## src/rtl/control_unit.sv

```systemverilog
// Moore sequencer for the datapath: fetch T0-T2, per-opcode execute steps T3-T7,
// with an optional WAIT state that stretches memory reads by MEM_WAIT cycles.
module control_unit #(
    parameter int MEM_WAIT = 0
) (
    input  logic       Clock,
    input  logic       Clear,
    input  logic [31:0] IR,
    input  logic       CON_FF,
    output logic       PCout, ZLowout, ZHighout, MDRout, HIout, LOout, InPortout, BAout, Cout,
    output logic       PC_enable, IncPC, MAR_enable, MDR_enable, MDR_read, IR_enable, Y_enable,
    output logic       ZLowIn, ZHighIn, HI_enable, LO_enable, CON_enable, OutPort_enable, RAM_write,
    output logic       Gra, Grb, Grc, R_in, R_out,
    output logic [4:0] ALU_op,
    output logic       Run
);

    typedef enum logic [3:0] {
        S_RST, S_T0, S_T1, S_T2, S_T3, S_T4, S_T5, S_T6, S_T7, S_WAIT, S_HALT
    } state_t;

    localparam logic [4:0] OP_LD   = 5'b00000, OP_LDI  = 5'b00001, OP_ST   = 5'b00010;
    localparam logic [4:0] OP_ADD  = 5'b00011, OP_SUB  = 5'b00100, OP_AND  = 5'b00101;
    localparam logic [4:0] OP_OR   = 5'b00110, OP_SHR  = 5'b00111, OP_SHRA = 5'b01000;
    localparam logic [4:0] OP_SHL  = 5'b01001, OP_ROR  = 5'b01010, OP_ROL  = 5'b01011;
    localparam logic [4:0] OP_ADDI = 5'b01100, OP_ANDI = 5'b01101, OP_ORI  = 5'b01110;
    localparam logic [4:0] OP_MUL  = 5'b01111, OP_DIV  = 5'b10000, OP_NEG  = 5'b10001;
    localparam logic [4:0] OP_NOT  = 5'b10010, OP_BR   = 5'b10011, OP_JR   = 5'b10100;
    localparam logic [4:0] OP_IN   = 5'b10110, OP_OUT  = 5'b10111, OP_MFHI = 5'b11000;
    localparam logic [4:0] OP_MFLO = 5'b11001, OP_NOP  = 5'b11010, OP_HALT = 5'b11011;

    // WAIT counts down from MEM_WAIT-1 so its final cycle is the one with cnt == 0.
    localparam logic       HAS_WAIT  = (MEM_WAIT > 0);
    localparam logic [3:0] WAIT_INIT = (MEM_WAIT > 0) ? 4'(MEM_WAIT - 1) : 4'd0;

    state_t     state_q, state_d;
    logic [3:0] wait_cnt_q, wait_cnt_d;
    logic       wait_ld_q, wait_ld_d;
    logic [4:0] opc_s;
    logic       unused_ir_s;

    assign opc_s       = IR[31:27];
    assign unused_ir_s = ^IR[26:0];

    // State, wait counter and WAIT return-target registers.
    always_ff @(posedge Clock or negedge Clear) begin
        if (!Clear) begin
            state_q    <= S_RST;
            wait_cnt_q <= 4'd0;
            wait_ld_q  <= 1'b0;
        end else begin
            state_q    <= state_d;
            wait_cnt_q <= wait_cnt_d;
            wait_ld_q  <= wait_ld_d;
        end
    end

    // Next-state and strobe decode from (state, opcode).
    always_comb begin
        state_d    = state_q;
        wait_cnt_d = wait_cnt_q;
        wait_ld_d  = wait_ld_q;
        {PCout, ZLowout, ZHighout, MDRout, HIout, LOout, InPortout, BAout, Cout} = 9'd0;
        {PC_enable, IncPC, MAR_enable, MDR_enable, MDR_read, IR_enable, Y_enable} = 7'd0;
        {ZLowIn, ZHighIn, HI_enable, LO_enable, CON_enable, OutPort_enable, RAM_write} = 7'd0;
        {Gra, Grb, Grc, R_in, R_out} = 5'd0;
        ALU_op = 5'd0;
        case (state_q)
            S_RST: state_d = S_T0;
            S_T0: begin
                PCout = 1'b1; MAR_enable = 1'b1; IncPC = 1'b1; ZLowIn = 1'b1;
                state_d = S_T1;
            end
            S_T1: begin
                ZLowout = 1'b1; PC_enable = 1'b1; MDR_read = 1'b1;
                if (HAS_WAIT) begin
                    state_d = S_WAIT; wait_cnt_d = WAIT_INIT; wait_ld_d = 1'b0;
                end else begin
                    MDR_enable = 1'b1; state_d = S_T2;
                end
            end
            S_WAIT: begin
                MDR_read = 1'b1;
                if (wait_cnt_q == 4'd0) begin
                    MDR_enable = 1'b1;
                    state_d = wait_ld_q ? S_T7 : S_T2;
                end else begin
                    wait_cnt_d = wait_cnt_q - 4'd1;
                end
            end
            S_T2: begin
                MDRout = 1'b1; IR_enable = 1'b1;
                case (opc_s)
                    OP_HALT: state_d = S_HALT;
                    OP_NOP:  state_d = S_T0;
                    OP_LD, OP_LDI, OP_ST, OP_ADD, OP_SUB, OP_AND, OP_OR, OP_SHR, OP_SHRA,
                    OP_SHL, OP_ROR, OP_ROL, OP_ADDI, OP_ANDI, OP_ORI, OP_MUL, OP_DIV,
                    OP_NEG, OP_NOT, OP_BR, OP_JR, OP_IN, OP_OUT, OP_MFHI, OP_MFLO:
                        state_d = S_T3;
                    default: state_d = S_T0;
                endcase
            end
            S_T3: begin
                state_d = S_T4;
                case (opc_s)
                    OP_ADD, OP_SUB, OP_AND, OP_OR, OP_SHR, OP_SHRA, OP_SHL, OP_ROR, OP_ROL,
                    OP_ADDI, OP_ANDI, OP_ORI: begin Grb = 1'b1; R_out = 1'b1; Y_enable = 1'b1; end
                    OP_MUL, OP_DIV: begin Gra = 1'b1; R_out = 1'b1; Y_enable = 1'b1; end
                    OP_NEG, OP_NOT: begin Grb = 1'b1; R_out = 1'b1; ALU_op = opc_s; ZLowIn = 1'b1; end
                    OP_LD, OP_LDI, OP_ST: begin Grb = 1'b1; BAout = 1'b1; Y_enable = 1'b1; end
                    OP_BR: begin Gra = 1'b1; R_out = 1'b1; CON_enable = 1'b1; end
                    OP_JR: begin Gra = 1'b1; R_out = 1'b1; PC_enable = 1'b1; state_d = S_T0; end
                    OP_IN: begin InPortout = 1'b1; Gra = 1'b1; R_in = 1'b1; state_d = S_T0; end
                    OP_OUT: begin Gra = 1'b1; R_out = 1'b1; OutPort_enable = 1'b1; state_d = S_T0; end
                    OP_MFHI: begin HIout = 1'b1; Gra = 1'b1; R_in = 1'b1; state_d = S_T0; end
                    OP_MFLO: begin LOout = 1'b1; Gra = 1'b1; R_in = 1'b1; state_d = S_T0; end
                    default: state_d = S_T0;
                endcase
            end
            S_T4: begin
                state_d = S_T5;
                case (opc_s)
                    OP_ADD, OP_SUB, OP_AND, OP_OR, OP_SHR, OP_SHRA, OP_SHL, OP_ROR, OP_ROL:
                        begin Grc = 1'b1; R_out = 1'b1; ALU_op = opc_s; ZLowIn = 1'b1; end
                    OP_ADDI, OP_ANDI, OP_ORI: begin Cout = 1'b1; ALU_op = opc_s; ZLowIn = 1'b1; end
                    OP_MUL, OP_DIV: begin
                        Grb = 1'b1; R_out = 1'b1; ALU_op = opc_s; ZHighIn = 1'b1; ZLowIn = 1'b1;
                    end
                    OP_NEG, OP_NOT: begin ZLowout = 1'b1; Gra = 1'b1; R_in = 1'b1; state_d = S_T0; end
                    OP_LD, OP_LDI, OP_ST: begin Cout = 1'b1; ALU_op = OP_ADD; ZLowIn = 1'b1; end
                    OP_BR: begin PCout = 1'b1; Y_enable = 1'b1; end
                    default: state_d = S_T0;
                endcase
            end
            S_T5: begin
                state_d = S_T6;
                case (opc_s)
                    OP_ADD, OP_SUB, OP_AND, OP_OR, OP_SHR, OP_SHRA, OP_SHL, OP_ROR, OP_ROL,
                    OP_ADDI, OP_ANDI, OP_ORI, OP_LDI:
                        begin ZLowout = 1'b1; Gra = 1'b1; R_in = 1'b1; state_d = S_T0; end
                    OP_MUL, OP_DIV: begin ZLowout = 1'b1; LO_enable = 1'b1; end
                    OP_LD, OP_ST: begin ZLowout = 1'b1; MAR_enable = 1'b1; end
                    OP_BR: begin Cout = 1'b1; ALU_op = OP_ADD; ZLowIn = 1'b1; end
                    default: state_d = S_T0;
                endcase
            end
            S_T6: begin
                state_d = S_T0;
                case (opc_s)
                    OP_MUL, OP_DIV: begin ZHighout = 1'b1; HI_enable = 1'b1; end
                    OP_LD: begin
                        MDR_read = 1'b1;
                        if (HAS_WAIT) begin
                            state_d = S_WAIT; wait_cnt_d = WAIT_INIT; wait_ld_d = 1'b1;
                        end else begin
                            MDR_enable = 1'b1; state_d = S_T7;
                        end
                    end
                    OP_ST: begin Gra = 1'b1; R_out = 1'b1; MDR_enable = 1'b1; state_d = S_T7; end
                    OP_BR: begin ZLowout = 1'b1; PC_enable = CON_FF; end
                    default: state_d = S_T0;
                endcase
            end
            S_T7: begin
                state_d = S_T0;
                case (opc_s)
                    OP_LD: begin MDRout = 1'b1; Gra = 1'b1; R_in = 1'b1; end
                    OP_ST: RAM_write = 1'b1;
                    default: state_d = S_T0;
                endcase
            end
            S_HALT: state_d = S_HALT;
            default: state_d = S_RST;
        endcase
        Run = (state_q != S_RST) && (state_q != S_HALT);
    end

endmodule

```

## config.mk

```make
export PLATFORM = ihp-sg13g2
export DESIGN_NAME = control_unit
export DESIGN_NICKNAME = d
export VERILOG_FILES = /design/src/rtl/control_unit.sv
export SDC_FILE = /design/constraint.sdc
export NUM_CORES = 1
export LEC_CHECK = 0
export BUFFER_PORTS_ARGS = -buffer_cell sg13g2_buf_2
export CORE_MARGIN = 20
export CORE_UTILIZATION = 54
export CTS_CLUSTER_SIZE = 4
export DETAILED_ROUTE_END_ITERATION = 8
export PLACE_DENSITY_LB_ADDON = 0.12
export SYNTH_ARGS = -nofsm -noshare
export SYNTH_HDL_FRONTEND = slang
export SYNTH_SLANG_ARGS = --single-unit
```

## constraint.sdc

```tcl
create_clock -name Clock -period 3.3 [get_ports Clock]
set_clock_uncertainty 0.2 [all_clocks]
set_input_delay 0.33 -clock Clock [delete_from_list [all_inputs] [get_ports Clock]]
set_output_delay 0.33 -clock Clock [all_outputs]
set_load 0.05 [all_outputs]
```

## ihp-sg13g2_excerpts/config.mk

```make
# Some lines of ihp-sg13g2/config.mk
# The design's config.mk overrides what is set with ?=.
export DONT_USE_CELLS += \
sg13g2_lgcp_1 \
sg13g2_sighold \
sg13g2_slgcp_1 \
sg13g2_dfrbp_2
export CORE_MARGIN ?= 17.5
export PLACE_DENSITY ?= 0.65
export MIN_ROUTING_LAYER    ?= Metal2
export MAX_ROUTING_LAYER    ?= Metal5
```

## ihp-sg13g2_excerpts/tech.lef

```lef
# Some lines of ihp-sg13g2/lef/sg13g2_tech.lef
LAYER Metal1
  TYPE ROUTING ;
  DIRECTION HORIZONTAL ;
  PITCH 0.42 ;
  WIDTH 0.16 ;
END Metal1
LAYER Metal2
  TYPE ROUTING ;
  DIRECTION VERTICAL ;
  PITCH 0.48 ;
  WIDTH 0.20 ;
END Metal2
LAYER Metal3
  TYPE ROUTING ;
  DIRECTION HORIZONTAL ;
  PITCH 0.42 ;
  WIDTH 0.20 ;
END Metal3
LAYER Metal4
  TYPE ROUTING ;
  DIRECTION VERTICAL ;
  PITCH 0.48 ;
  WIDTH 0.20 ;
END Metal4
LAYER Metal5
  TYPE ROUTING ;
  DIRECTION HORIZONTAL ;
  PITCH 0.42 ;
  WIDTH 0.20 ;
END Metal5
# Some lines of ihp-sg13g2/lef/sg13g2_stdcell.lef
SITE CoreSite
  CLASS CORE ;
  SIZE 0.48 BY 3.78 ;
END CoreSite
```

## ihp-sg13g2_excerpts/setRC.tcl

```tcl
# Some lines of ihp-sg13g2/setRC.tcl
# Resistance in kohm and capacitance in pF, per um of wire. Final timing uses extracted values instead.
set_layer_rc -layer Metal2 -resistance 2.53519E-03 -capacitance 1.69121E-04
set_layer_rc -layer Metal3 -resistance 1.54329E-03 -capacitance 1.82832E-04
set_layer_rc -layer Metal4 -resistance 6.31424E-04 -capacitance 1.66454E-04
set_layer_rc -layer Metal5 -resistance 6.84051E-04 -capacitance 8.57431E-05
set_wire_rc -signal -resistance 2.07259E-03 -capacitance 1.73072E-04
set_wire_rc -clock -resistance 2.48603E-03 -capacitance 1.44812E-04
```

## ihp-sg13g2_excerpts/cells.lib

```liberty
/* Excerpt of the cell library that the flow read, with its values unchanged. It holds, for a
   selection of cell families, the type with the most total area after synthesis. It also covers
   part of the worst setup path after layout. Delay tables are given for some arcs of that path, cut
   to the rows and columns near its slews and loads. Where several tables fit an arc's edges, the
   slowest sets its delay; tables that set no delay on this path are left out. Other cells,
   attributes and tables are omitted. */
/* ihp-sg13g2/lib/sg13g2_stdcell_typ_1p20V_25C.lib */
library (sg13g2_stdcell_typ_1p20V_25C) {
  delay_model : table_lookup;
  capacitive_load_unit (1,pf);
  leakage_power_unit : "1pW";
  time_unit : "1ns";
  voltage_unit : "1V";
  input_threshold_pct_fall : 50;
  input_threshold_pct_rise : 50;
  nom_temperature : 25;
  nom_voltage : 1.2;
  output_threshold_pct_fall : 50;
  output_threshold_pct_rise : 50;
  slew_lower_threshold_pct_fall : 20;
  slew_lower_threshold_pct_rise : 20;
  slew_upper_threshold_pct_fall : 80;
  slew_upper_threshold_pct_rise : 80;
  operating_conditions (sg13g2_stdcell_typ_1p20V_25C) {
    process : 1;
    temperature : 25;
    voltage : 1.2;
  }
  lu_table_template (TIMING_DELAY_7x7ds1) {
    variable_1 : input_net_transition;
    variable_2 : total_output_net_capacitance;
  }
  cell (sg13g2_buf_1) {
    area : 7.2576;
    pin (X) {
      direction : "output";
      function : "A";
      max_capacitance : 0.3;
      timing () {
        related_pin : "A";
        timing_sense : positive_unate;
        timing_type : combinational;
        cell_fall (TIMING_DELAY_7x7ds1) {
          index_1 ("0.0186, 0.0966, 0.174");
          index_2 ("0.0234, 0.039");
          values ( \
            "0.107891, 0.142774", \
            "0.142136, 0.177085", \
            "0.163464, 0.198522" \
          );
        }
      }
    }
    pin (A) {
      direction : "input";
      capacitance : 0.00226339;
      rise_capacitance : 0.00229273;
      fall_capacitance : 0.00223405;
    }
  }
  cell (sg13g2_buf_2) {
    area : 9.072;
    pin (X) {
      direction : "output";
      function : "A";
      max_capacitance : 0.6;
      timing () {
        related_pin : "A";
        timing_sense : positive_unate;
        timing_type : combinational;
        cell_rise (TIMING_DELAY_7x7ds1) {
          index_1 ("0.0966, 0.174");
          index_2 ("0.001, 0.0468, 0.078");
          values ( \
            "0.0935084, 0.164723, 0.20844", \
            "0.117733, 0.190429, 0.234213" \
          );
        }
        cell_fall (TIMING_DELAY_7x7ds1) {
          index_1 ("0.0186, 0.0966");
          index_2 ("0.001, 0.0468");
          values ( \
            "0.0610477, 0.122568", \
            "0.0973287, 0.160149" \
          );
        }
      }
    }
    pin (A) {
      direction : "input";
      capacitance : 0.00261926;
      rise_capacitance : 0.002663;
      fall_capacitance : 0.00257552;
    }
  }
  cell (sg13g2_buf_8) {
    area : 23.5872;
    cell_leakage_power : 692.69;
    pin (X) {
      direction : "output";
      function : "A";
      max_capacitance : 2.4;
    }
    pin (A) {
      direction : "input";
      capacitance : 0.00856578;
      rise_capacitance : 0.00870885;
      fall_capacitance : 0.00842272;
    }
  }
  cell (sg13g2_dfrbpq_1) {
    area : 48.9888;
    cell_leakage_power : 510.516;
    pin (Q) {
      direction : "output";
      function : "IQ";
      max_capacitance : 0.3;
    }
    pin (CLK) {
      direction : "input";
      capacitance : 0.00276968;
      rise_capacitance : 0.00296935;
      fall_capacitance : 0.00253673;
    }
    pin (D) {
      direction : "input";
      capacitance : 0.00141962;
      rise_capacitance : 0.00140953;
      fall_capacitance : 0.00142972;
    }
    pin (RESET_B) {
      direction : "input";
      capacitance : 0.00508666;
      rise_capacitance : 0.00509659;
      fall_capacitance : 0.00507838;
    }
    ff (IQ,IQN) {
      clear : "RESET_B'";
      clocked_on : "CLK";
      next_state : "D";
    }
  }
  cell (sg13g2_nand3_1) {
    area : 9.072;
    cell_leakage_power : 87.1848;
    pin (Y) {
      direction : "output";
      function : "!(A*B*C)";
      max_capacitance : 0.3;
      timing () {
        related_pin : "C";
        timing_sense : negative_unate;
        timing_type : combinational;
        cell_fall (TIMING_DELAY_7x7ds1) {
          index_1 ("0.174, 0.3294");
          index_2 ("0.001, 0.0234");
          values ( \
            "0.099889, 0.250183", \
            "0.123249, 0.295429" \
          );
        }
      }
    }
    pin (A) {
      direction : "input";
      capacitance : 0.00287977;
      rise_capacitance : 0.00291574;
      fall_capacitance : 0.0028438;
    }
    pin (B) {
      direction : "input";
      capacitance : 0.00300949;
      rise_capacitance : 0.00311491;
      fall_capacitance : 0.00290407;
    }
    pin (C) {
      direction : "input";
      capacitance : 0.00297917;
      rise_capacitance : 0.00310025;
      fall_capacitance : 0.00285809;
    }
  }
  cell (sg13g2_nor2_1) {
    area : 7.2576;
    cell_leakage_power : 82.9235;
    pin (Y) {
      direction : "output";
      function : "!(A+B)";
      max_capacitance : 0.3;
      timing () {
        related_pin : "B";
        timing_sense : negative_unate;
        timing_type : combinational;
        cell_fall (TIMING_DELAY_7x7ds1) {
          index_1 ("0.0186, 0.0966, 0.174");
          index_2 ("0.001, 0.0234, 0.039");
          values ( \
            "0.0219387, 0.0737406, 0.108211", \
            "0.0431965, 0.119781, 0.157191", \
            "0.0545436, 0.154157, 0.198188" \
          );
        }
      }
    }
    pin (A) {
      direction : "input";
      capacitance : 0.00304068;
      rise_capacitance : 0.00301218;
      fall_capacitance : 0.00306918;
    }
    pin (B) {
      direction : "input";
      capacitance : 0.00291906;
      rise_capacitance : 0.00299277;
      fall_capacitance : 0.00284534;
    }
  }
  cell (sg13g2_nor3_1) {
    area : 9.072;
    pin (Y) {
      direction : "output";
      function : "!(A+B+C)";
      max_capacitance : 0.3;
      timing () {
        related_pin : "B";
        timing_sense : negative_unate;
        timing_type : combinational;
        cell_rise (TIMING_DELAY_7x7ds1) {
          index_1 ("0.174, 0.3294");
          index_2 ("0.001, 0.0234, 0.039");
          values ( \
            "0.112423, 0.325133, 0.462346", \
            "0.133441, 0.375226, 0.51581" \
          );
        }
      }
    }
    pin (A) {
      direction : "input";
      capacitance : 0.00301098;
      rise_capacitance : 0.00297013;
      fall_capacitance : 0.00305182;
    }
    pin (B) {
      direction : "input";
      capacitance : 0.00302226;
      rise_capacitance : 0.00301265;
      fall_capacitance : 0.00303188;
    }
    pin (C) {
      direction : "input";
      capacitance : 0.00289876;
      rise_capacitance : 0.00297618;
      fall_capacitance : 0.00282134;
    }
  }
  cell (sg13g2_o21ai_1) {
    area : 9.072;
    cell_leakage_power : 126.64;
    pin (Y) {
      direction : "output";
      function : "!((A1+A2)*B1)";
      max_capacitance : 0.3;
      timing () {
        related_pin : "B1";
        timing_sense : negative_unate;
        timing_type : combinational;
        when : "(!A1 * A2)";
        cell_rise (TIMING_DELAY_7x7ds1) {
          index_1 ("0.0186, 0.0966");
          index_2 ("0.001, 0.0234");
          values ( \
            "0.0262113, 0.103863", \
            "0.049992, 0.147256" \
          );
        }
      }
    }
    pin (A1) {
      direction : "input";
      capacitance : 0.00337155;
      rise_capacitance : 0.00346418;
      fall_capacitance : 0.00327892;
    }
    pin (A2) {
      direction : "input";
      capacitance : 0.0033406;
      rise_capacitance : 0.00352754;
      fall_capacitance : 0.00315366;
    }
    pin (B1) {
      direction : "input";
      capacitance : 0.00320963;
      rise_capacitance : 0.00329962;
      fall_capacitance : 0.00311964;
    }
  }
}
```

Word-level counts from Yosys, hierarchy flattened
Memories as Yosys holds them, arrays and structs flattened.
Index checks and enable logic that the tools add are counted.
Word-level totals
  output and inout bits: 34
  flip-flop bits (word level): 8
  memory bits (read-only): 128
  logic and storage cells: 126
  memories: 1
Memory list
  (no name shown): depth 32, width 4, read ports 1, clocked after memory_dff 0, write ports 0, RTL line 93  | case (opc_s)
Cells by class
  eq/ne operators: 36
  $add $sub $neg: 1
  reduce and logical (&&, ||, !) cells: 25
  multiplexer cells: 60
  bitwise operators: 1
Operators with widths (number)
  equality test 5 bit, second input constant: 9
  equality test 5 x 4 -> 1 bit, second input constant: 8
  one-hot mux 4 bit (10 select lines): 1
  two-way mux 1 bit: 36
  OR reduction 17 bit: 2
  equality test 5 x 3 -> 1 bit, second input constant: 4
  OR reduction 20 bit: 1
  OR reduction 19 bit: 1
  OR reduction 18 bit: 1
  equality test 4 x 3 -> 1 bit, second input constant: 4
  one-hot mux 5 bit (3 select lines): 1
  one-hot mux 1 bit (2 select lines): 7
  OR reduction 14 bit: 1
  OR reduction 13 bit: 1
  equality test 4 bit, second input constant: 3
  one-hot mux 1 bit (4 select lines): 3
  OR reduction 11 bit: 1
  equality test 5 x 2 -> 1 bit, second input constant: 2
  one-hot mux 5 bit (2 select lines): 1
  OR reduction 2 bit: 5
  two-way mux 3 bit: 3
  one-hot mux 1 bit (3 select lines): 3
  OR reduction 9 bit: 1
  equality test 4 x 2 -> 1 bit, second input constant: 2
  19 further kinds: 22

Logic depth before layout (Yosys ltp)
  depth after elaboration: 4
  gate-level depth with buffers: 7

Least setup slack after synthesis
Ideal clock, no wire load.
  kind: input port to output port
  start point: input IR[27]
  end point: output R_out
  stages: 6
  path slack: 1.387 ns
  path buffers: 1
  data arrival time: 1.383 ns
  cells stage by stage: buf_8 -> nor3_1 -> a22oi_1 -> nor2_1 -> a21oi_1 -> nand3_1
On the way
  word-level cells in the longest chain between the ends: 4
  elaborated cells on any way between the ends: 26
Ends and longest elaborated chain
  start, declared: RTL line 8  | input logic [31:0] IR,
  equality test 5 bit (tied with other cells): RTL line 105  | case (opc_s)
  OR reduction 19 bit (no line) / OR reduction 11 bit (equally long branches)
  two-way mux 1 bit (on tied branches): RTL line 105, 122
  one-hot mux 1 bit (3 select lines) (*): RTL line 68  | case (state_q)
  end, declared: RTL line 13  | output logic Gra, Grb, Grc, R_in, R_out,
Every way passes the cells marked *; elsewhere a longest branch is shown, timed or not.

Worst setup path in the final report
  start point: input IR[29]
  end point: output PC_enable
On the way
  word-level cells in the longest chain between the ends: 3
  elaborated cells on any way between the ends: 5
Ends and longest elaborated chain
  equality test 5 bit (on tied branches): RTL line 149, 105
  two-way mux 1 bit (on tied branches): RTL line 149, 105
  one-hot mux 1 bit (3 select lines) (*): RTL line 68
  end, declared: RTL line 11  | output logic PC_enable, IncPC, MAR_enable, MDR_enable, MDR_read, IR_enable, Y_enable,
Marks and branches as above.

The excerpt's cells in the synthesized netlist
Instances and area
  dfrbpq_1: number 8, area 391.9 um^2
  o21ai_1: number 30, area 272.2 um^2
  buf_8: number 7, area 165.1 um^2
  nand3_1: number 18, area 163.3 um^2
  nor2_1: number 18, area 130.6 um^2
  nor3_1: number 7, area 63.5 um^2
  buf_1: number 6, area 43.5 um^2
  buf_2: number 4, area 36.3 um^2
  types not in the excerpt (22): number 110, area 1028.5 um^2
  total: number 208, area 2294.9 um^2

Slew, load and delay along the final worst setup path
With extracted wires. A load is pins plus wire; the timer also models wire resistance, so a delay can differ from the table's value at that load.
Launch
  kind: input port to output port
  arrival at the input port: 0.3300 ns
Arc by arc
  buf_2: arc A to X, edge in and out fall to fall, wire delay to the input 0.0001 ns, input slew 0.0001 ns, output load 0.0116 pF, arc delay 0.0666 ns, output arrival 0.3967 ns
  buf_1: arc A to X, edge in and out fall to fall, wire delay to the input 0.0001 ns, input slew 0.0295 ns, output load 0.0340 pF, arc delay 0.1358 ns, output arrival 0.5326 ns
  nor2_1: arc B to Y, edge in and out fall to rise, wire delay to the input 0.0008 ns, input slew 0.1108 ns, output load 0.0360 pF, arc delay 0.2818 ns, output arrival 0.8152 ns
  nand3_1: arc C to Y, edge in and out rise to fall, wire delay to the input 0.0001 ns, input slew 0.3068 ns, output load 0.0218 pF, arc delay 0.2769 ns, output arrival 1.0921 ns
  nor3_1: arc B to Y, edge in and out fall to rise, wire delay to the input 0.0002 ns, input slew 0.2234 ns, output load 0.0049 pF, arc delay 0.1573 ns, output arrival 1.2496 ns
  nor2_1: arc B to Y, edge in and out rise to fall, wire delay to the input 0.0000 ns, input slew 0.1193 ns, output load 0.0038 pF, arc delay 0.0571 ns, output arrival 1.3068 ns
  o21ai_1: arc B1 to Y, edge in and out fall to rise, wire delay to the input 0.0000 ns, input slew 0.0374 ns, output load 0.0047 pF, arc delay 0.0455 ns, output arrival 1.3523 ns
  buf_2: arc A to X, edge in and out rise to rise, wire delay to the input 0.0000 ns, input slew 0.1075 ns, output load 0.0544 pF, arc delay 0.1783 ns, output arrival 1.5306 ns
At the end point
  data arrival time: 1.5315 ns
  required time: 2.7700 ns
  path slack: 1.2385 ns

==> results.cfg <==
[grt]
overflow = 0
first_global_vias = 1624
grt_pass1_wl_microns = 9670
grt_max_degree = 9
grt.total_usage_pct = 7.72
antenna_found_initial = 0

[die]
num_io_pins = 69
taps = 0
num_rows = 16
die_y_microns = 105
die-area_sq_um = 11100
start_util_pct = 58.6
fp.dieW_microns = 105
coreArea_sq_um = 3920

[sta]
slew_headroom_pct = 87.8
worst_pin_slew_ns = 0.307
timing.final.crit_share_pct = 62.5
worst_slack_ns = 1.24
clock.fmax_mhz = 485
drv_slew = 0
hold_viol_final = 0
drv_fanout = 0
setup_viol = 0
fin_crit_ns = 2.06
rsz0062_at_grt = no
setup_tns_ns = 0

[layout]
diodes = 0
final_cells = 252
drive_gt1_share_pct = 21.4
nets = 289
syn_to_final_growth_pct = 12.1

[critical_path]
critPathCaptureType = output pin
worstRegToRegCells = 6
crit_required_ns = 2.77
crit_type = in2out
cp_max_fo = 8
cp.arrival_ns = 1.53
worstSetupStartpointType = input pin

[worst_hold_path]
min_path_cells = 2
min_path_type = reg2reg

[synthesis]
yosys-top-cells-area = dfrbpq_1 17%, o21ai_1 12%, buf_8 7.2%
syn_area_per_cell_sq_um = 11.0
synthesis.nets = 243
ys_ff_latch = 8
syn_inst = 208
ys_top_cells_by_count = 30 x o21ai_1, 19 x nand2_1, 18 x nand3_1, 18 x nor2_1, 14 x a21oi_1
ys_seq_area_share_pct = 17.1
syn_area_sq_um = 2300
synth-main-ff-cell = dfrbpq_1
yosys.area.top_type_share_pct = 17.1
yosysWarnings = 1
synth_most_common_cell = o21ai_1
synth_cell_types = 30
synth.largest_area_cell = dfrbpq_1

[clocking]
tritoncts = done
clock-sinks = 8
clockBufferDepth = 2
clock_latency_ns = 0.15
cts.reportedPaths.clkPinSlew_ns = 0.05
cts_post_setup_buffers_inserted = 0
cts_hold_buf = 0
cts_resized = 0
cts_made_buffers = 3
htreeDepth = 1
root_buffer = buf_2

[pwr]
ir_drop_uv = 5680
p_leak_nw = 93.8
p_per_area_nw_per_um2 = 251

[drt]
drt-initial-drc-count = 125
metal2Wirelength_microns = 2990
wl_per_cell_microns = 24.4
ant_nets = 0
firstDrtPassIters = 6
routed_via_density = 6.52
num_vias = 1643
drc = 0
drt_wl_total_microns = 6150
wl_metal3_microns = 2800
metal4_length_microns = 357

[placed_design]
portBuffers = 41
dp_cells = 249
dpl_worst_slack_ns = 1.29
hpwl_microns = 5070
gp_congestion = 0.546

[run_status]
outcome = complete, no violations

[flow_run]
maxCapViolations = 0
-- path summary, 6_finish.rpt --
kind	to	slack [ns]	startpoint
setup / recovery	PC_enable	1.24	IR[29]
hold / removal	wait_cnt_q[3]	0.08	wait_cnt_q[3]
setup reg to reg	wait_cnt_q[0]	1.85	state_q[0]
hold reg to reg	wait_cnt_q[3]	0.08	wait_cnt_q[3]
max in group asynchronous	state_q[0]	2.66	Clear
min in group asynchronous	wait_cnt_q[3]	0.22	Clear
-- sequential cells by signal, summed over array words and instances (netlist names) --
register / cells
wait_cnt_q: 4
state_q: 4
-- placed cells by master (no fill, tap or decap) --
cell       n
nand2_1   19
nand3b_1   1
xor2_1     1
a22oi_1    8
xnor2_1    1
nor2_2     3
nand2_2    2
inv_2      1
and2_1    10
nand2b_1   4
dfrbpq_1   8
buf_2     44
nor2b_1    9
a21oi_1   14
buf_1     17
inv_1     11
nor3_1     7
nor2b_2    4
mux2_1     2
or2_1      6
or3_1      1
a221oi_1   1
o21ai_1   30
and4_1     1
a21o_1     1
nand4_1    6
nor2_1    18
nor4_1     4
nand3_1   18
-- power by group --
part	switching (mW)	internal [mW]
Clock	0.0201	0.0179
Sequential	0.00934	0.155
Combinational	0.314	0.130
Total	0.344	0.303
-- worst max-delay path, cell delays in order --
cell and delay (ns):
buf_2 0.07, buf_1 0.14, nor2_1 0.28, nand3_1 0.28, nor3_1 0.16, nor2_1 0.06
o21ai_1 0.05, buf_2 0.18
-- cell families after synthesis --
group | share of synthesized area (%)
AOI/OAI and AO/OA | 22.4
xor gates and xnor gates | 1.26
buffers and inverters | 13.6
muxes | 1.58
DFF | 17.1
and+or+nand+nor | 44.1
-- per-layer routing --
layer	track usage (%)	vias up	part of all wire, %
Metal5	0	-	0.033
Metal4	0.225	2	5.8
Metal3	12.4	85	46
Metal2	19.1	746	49
Metal1	-	810	-
-- cell type report --
class,instances,area [sq um]
sequential,8,392
inverter,12,67.1
clock buffer,3,27.2
fill,236,1350
multi-input combinational,171,1590
timing repair buffer,58,495
-- metrics by stage --
step | util [%] | area (sq um) | hold WS (ns) | power, mW
after global routing | 65.6 | 2570 | 0.118 | 0.687
after floorplan | - | 2300 | 0.0556 | 0.529
final | 65.6 | 2570 | 0.0832 | 0.647
after detailed placement | 65.0 | 2550 | 0.0777 | 0.608
after CTS | 65.6 | 2570 | 0.0896 | 0.646
after global placement | 65.0 | 2550 | 0.0640 | 0.600
Note: power is estimated with default switching activity, not from simulation.
